--- src/rtl/seq_csel_subtractor.sv ---
// Multi-cycle carry-select subtractor: diff = a - b - bin, one SEG-bit segment per clock.
// Each segment computes both borrow-in candidates; the registered borrow picks one.
module seq_csel_subtractor #(
  parameter int WIDTH = 32,
  parameter int SEG   = 8
) (
  input  logic             clk,
  input  logic             rst_n,
  input  logic             start,
  input  logic [WIDTH-1:0] a,
  input  logic [WIDTH-1:0] b,
  input  logic             bin,
  output logic             busy,
  output logic             done,
  output logic [WIDTH-1:0] diff,
  output logic             bout,
  output logic             ovf
);

  localparam int NSEG  = WIDTH / SEG;
  localparam int SEG_W = (NSEG > 1) ? $clog2(NSEG) : 1;
  localparam logic [SEG_W-1:0] LAST_SEG = SEG_W'(NSEG - 1);

  localparam logic [1:0] S_IDLE = 2'd0;
  localparam logic [1:0] S_RUN  = 2'd1;
  localparam logic [1:0] S_DONE = 2'd2;

  logic [1:0]       state_q, state_d;
  logic [WIDTH-1:0] a_q, a_d, b_q, b_d;
  logic [WIDTH-1:0] work_q, work_d;
  logic [WIDTH-1:0] diff_q, diff_d;
  logic [SEG_W-1:0] seg_q, seg_d;
  logic             borrow_q, borrow_d;
  logic             bout_q, bout_d;
  logic             ovf_q, ovf_d;
  logic             done_q, done_d;

  // Segment views of the latched operands, indexed by the running segment counter.
  logic [SEG-1:0] a_segs [NSEG];
  logic [SEG-1:0] b_segs [NSEG];

  genvar gi;
  generate
    for (gi = 0; gi < NSEG; gi++) begin : g_seg
      assign a_segs[gi] = a_q[gi*SEG +: SEG];
      assign b_segs[gi] = b_q[gi*SEG +: SEG];
    end
  endgenerate

  logic [SEG-1:0] a_k, b_k;
  logic [SEG:0]   cand0, cand1, sel;

  always_comb begin
    a_k   = a_segs[seg_q];
    b_k   = b_segs[seg_q];
    // The extra MSB of each candidate is the borrow out of this segment.
    cand0 = {1'b0, a_k} - {1'b0, b_k};
    cand1 = {1'b0, a_k} - {1'b0, b_k} - {{SEG{1'b0}}, 1'b1};
    sel   = borrow_q ? cand1 : cand0;
  end

  always_comb begin
    state_d  = state_q;
    a_d      = a_q;
    b_d      = b_q;
    work_d   = work_q;
    seg_d    = seg_q;
    borrow_d = borrow_q;
    diff_d   = diff_q;
    bout_d   = bout_q;
    ovf_d    = ovf_q;
    done_d   = 1'b0;
    case (state_q)
      S_IDLE: begin
        if (start) begin
          a_d      = a;
          b_d      = b;
          bin_load();
          state_d  = S_RUN;
        end
      end
      S_RUN: begin
        for (int i = 0; i < NSEG; i++) begin
          if (seg_q == SEG_W'(i)) work_d[i*SEG +: SEG] = sel[SEG-1:0];
        end
        borrow_d = sel[SEG];
        if (seg_q == LAST_SEG) state_d = S_DONE;
        else                   seg_d   = seg_q + 1'b1;
      end
      S_DONE: begin
        diff_d  = work_q;
        bout_d  = borrow_q;
        ovf_d   = (a_q[WIDTH-1] != b_q[WIDTH-1]) && (work_q[WIDTH-1] != a_q[WIDTH-1]);
        done_d  = 1'b1;
        state_d = S_IDLE;
      end
      default: state_d = S_IDLE;
    endcase
  end

  // Accept-time initialisation of the working registers.
  function automatic void bin_load();
    seg_d    = '0;
    work_d   = '0;
    borrow_d = bin;
  endfunction

  always_ff @(posedge clk or negedge rst_n) begin
    if (!rst_n) begin
      state_q  <= S_IDLE;
      a_q      <= '0;
      b_q      <= '0;
      work_q   <= '0;
      seg_q    <= '0;
      borrow_q <= 1'b0;
      diff_q   <= '0;
      bout_q   <= 1'b0;
      ovf_q    <= 1'b0;
      done_q   <= 1'b0;
    end else begin
      state_q  <= state_d;
      a_q      <= a_d;
      b_q      <= b_d;
      work_q   <= work_d;
      seg_q    <= seg_d;
      borrow_q <= borrow_d;
      diff_q   <= diff_d;
      bout_q   <= bout_d;
      ovf_q    <= ovf_d;
      done_q   <= done_d;
    end
  end

  assign busy = (state_q != S_IDLE);
  assign done = done_q;
  assign diff = diff_q;
  assign bout = bout_q;
  assign ovf  = ovf_q;

endmodule

--- config.mk ---
export PLATFORM = asap7
export DESIGN_NAME = seq_csel_subtractor
export DESIGN_NICKNAME = d
export VERILOG_FILES = /design/src/rtl/seq_csel_subtractor.sv
export SDC_FILE = /design/constraint.sdc
export NUM_CORES = 1
export LEC_CHECK = 0
export BUFFER_PORTS_ARGS = -buffer_cell BUFx2_ASAP7_75t_R
export CAP_MARGIN = 0
export CELL_PAD_IN_SITES_DETAIL_PLACEMENT = 1
export CELL_PAD_IN_SITES_GLOBAL_PLACEMENT = 2
export CORE_ASPECT_RATIO = 0.8
export CORE_MARGIN = 1.5
export CORE_UTILIZATION = 40
export CORNER = WC
export DETAILED_ROUTE_END_ITERATION = 16
export PLACE_DENSITY_LB_ADDON = 0.1
export SYNTH_ARGS = -nofsm -noshare
export SYNTH_HDL_FRONTEND = slang
export SYNTH_SLANG_ARGS = --single-unit
--- constraint.sdc ---
# times in ps, capacitances in fF
create_clock -name clk -period 930 [get_ports clk]
set_input_delay 46.5 -clock clk [delete_from_list [all_inputs] [get_ports clk]]
set_output_delay 46.5 -clock clk [all_outputs]
set_load 0.5 [all_outputs]
==> results.cfg <==
[flow_run]
cap_violations = 0

[final_layout]
final_common_cell = BUFx2
synthToLayoutAreaGrowth_pct = 29.0
diodes = 0
num-fill-cells = 1831
fin_area_um2 = 138
final_cell_mix = BUFx2 (274), DFFASRHQNx1 (136), TIEHIx1 (136), AO21x1 (71), NAND2x1 (70)
final-seq-area_um2 = 51.6
multi_input_area_um2 = 49.0
drive_above_1_share_pct = 44.2
nNetsFinal = 1167
layout.cells.non_filler = 1216

[worst_hold_path]
hold_path.class = input pin to flop
hold_end = b_q[15]$_DFFE_PN0P_
hold_path_depth = 4
min_from = b[15]

[power]
ir_drop_v = 0.00258
p_clk_share_pct = 13.3
p_comb_share_pct = 59.6
p_sw_uw = 406
p_leak_nw = 1260
switching_share_pct = 40.8
power.density_nw_per_um2 = 7190
pwr-share-seq_pct = 27.1
power.internal_uw = 588

[critical_path]
reg2reg_depth = 9
setup.worst_path.start_class = flop
ff2ff_setup_slack_ps = 142
rr_endpoint = work_q[7]$_DFFE_PN0P_
endpoint_kind = flop
r2r_start = seg_q[0]$_DFFE_PN0P_
crit_fanout = 29
worstSetupPathType = flop to flop
required_ps = 1023
startpoint = seg_q[0]$_DFFE_PN0P_
arrival_ps = 881

[sta]
final-setup-viol-count = 0
slew_headroom_pct = 22.2
finClkSkew_ps = 8.26
final.setup.tns_ps = 0
min_period_over_period_pct = 84.7
fmax_mhz = 1270
final_hold_viol_count = 0
grt_setup_unrepaired = no
worst_pin_slew_ps = 249
min_period_ps = 788
drv_slew = 0

[synth]
netlist_area_um2 = 107
synth_top_cell_area_share_pct = 48.1
synth_warnings = 1
synth_largest_area_cell = DFFASRHQNx1
synth_area_leaders = DFFASRHQNx1 (48%), AO21x1 (5.8%), NAND2x1 (5.7%)
synth.distinct_cells = 39
seq_area_frac_synth_pct = 48.1
ys_ff_latch = 136
synthCells = 708
synth_area_per_cell_um2 = 0.152

[place]
port-buffer-count = 103
place_congestion = 0.548
dp_hpwl_mm = 1.78
place_inst = 1015
place_area_um2 = 121

[clock_tree]
cts.sinks = 136
root_buffer = BUFx4
htreeDepth = 4
clkTransAtPathRegs_ps = 22
clockBufferDepth = 2
cts_tree = built
cts_buffers = 17
postCtsSetupRepairBufs = 0
clk_latency_ps = 126
hold_buffers = 139

[detailed_routing]
vias = 7969
drt-initial-drc-count = 142
drc = 0
detail_route.vias_per_cell = 6.55
drt_pass1_iterations = 3
avgRoutedWirePerCell_um = 2.15
drt-total-wl_mm = 2.61
postRouteAntennaNets = 0

[grt]
grt_overflow = 0
grt_pass1_wl_mm = 4.04
grt_max_degree = 86
grt.total_usage_pct = 8.42
grt_pass1_vias = 7600

[floorplanning]
start_util_pct = 41.1
die_h_um = 17.6
fp.dieArea_um2 = 376
coreArea_um2 = 261
fp.dieW_um = 21.3
core.rowCount = 53
io_pins = 104

[outcome]
status = finished clean
## sequential cells by signal (all words and copies together) (netlist names)
signal / count
seg_q: 2
borrow_q: 1
b_q: 32
state_q: 2
diff: 32
a_q: 32
work_q: 32
ovf: 1
bout: 1
done: 1
## metrics by stage
stage	setup WS, ps	power (mW)	utilization [%]	hold slack [ps]
CTS	148	0.998	52.1	0.00538
finish	142	0.995	53.0	7.49
detailed placement	151	0.846	46.3	82.3
global route	122	1.04	53.0	-1.10
floorplan	218	0.762	-	18.3
global placement	166	0.836	46.3	82.8
## synthesized netlist by cell type, drive strengths merged
| cell type | instances |
|---|---|
| DFFASRHQN | 136 |
| AO21 | 71 |
| NAND2 | 70 |
| INV | 68 |
| NOR2 | 65 |
| OA21 | 51 |
| BUF | 45 |
| AND2 | 41 |
| OA211 | 27 |
| OR2 | 21 |
| AO211 | 19 |
| OAI21 | 17 |
| AOI211 | 13 |
| OR3 | 13 |
| XNOR2 | 8 |
| AND3 | 5 |
| AO31 | 5 |
| OAI22 | 4 |
| AND4 | 3 |
| AND5 | 3 |
| AOI21 | 3 |
| OR4 | 3 |
| AO22 | 2 |
| AO32 | 2 |
| NOR3 | 2 |
| OA221 | 2 |
| OR5 | 2 |
| AO221 | 1 |
| FA | 1 |
| MAJ | 1 |
| NAND3 | 1 |
| OA31 | 1 |
| TIEHI | 1 |
| XOR2 | 1 |
## routing by layer
| layer | share of wire, % | vias to the layer above | GRT usage, % | wire (um) |
|---|---|---|---|---|
| M7 | 0 | - | 0 | 0 |
| M1 | - | 3010 | - | - |
| M3 | 49 | 332 | 17.0 | 1280 |
| M5 | 3.3 | 0 | 2.20 | 86 |
| M4 | 6.1 | 85 | 2.27 | 158 |
| M6 | 0 | 0 | 0 | 0 |
| M2 | 42 | 4542 | 19.7 | 1080 |
## worst max path at each step
stage	end	cells past startpoint	slack, ps
after floorplan	work_q[31]$_DFFE_PN0P_	11	218
after global placement	work_q[7]$_DFFE_PN0P_	9	166
after CTS	work_q[7]$_DFFE_PN0P_	9	148
after global routing	work_q[7]$_DFFE_PN0P_	9	122
final	work_q[7]$_DFFE_PN0P_	9	142
after detailed placement	work_q[7]$_DFFE_PN0P_	9	151
## logic make-up after synthesis
group                    after synthesis  share of synthesized area (%)
AO/OA/AOI/OAI                        218                           24.9
adder cells (fa/ha/maj)                2                          0.313
flip-flops                           136                           48.1
AND/OR/NAND/NOR                      229                           19.1
XOR/XNOR                               9                           1.36
other                                  1                         0.0408
buffers and inverters                113                           6.27
## power groups by stage
stage / clock network, mW / registers [mW] / logic, mW
floorplan: 0 / 0.263 / 0.499
detailed placement: 0 / 0.273 / 0.572
global route: 0.139 / 0.274 / 0.626
global placement: 0 / 0.273 / 0.563
CTS: 0.135 / 0.271 / 0.593
finish: 0.132 / 0.270 / 0.593
## worst max-delay path, stage by stage (launching register included)
cell and delay (ps):
DFFASRHQNx1 105, INVx2 101, AOI211x1 66, AO221x1 93, AND5x1 56, OR4x1 57
OR5x1 90, OR5x1 89, XNOR2x1 37, AO22x1 44
## final cells by class
type                       instances  share of cell area, %
tap                              106                   2.23
inverter                          68                   2.19
clock inverter                    10                  0.580
tie                              136                   4.30
sequential                       136                   37.3
multi-input combinational        458                   35.4
timing repair buffer             281                   15.0
clock buffer                      21                   3.00
(Power assumes the default switching activity.)
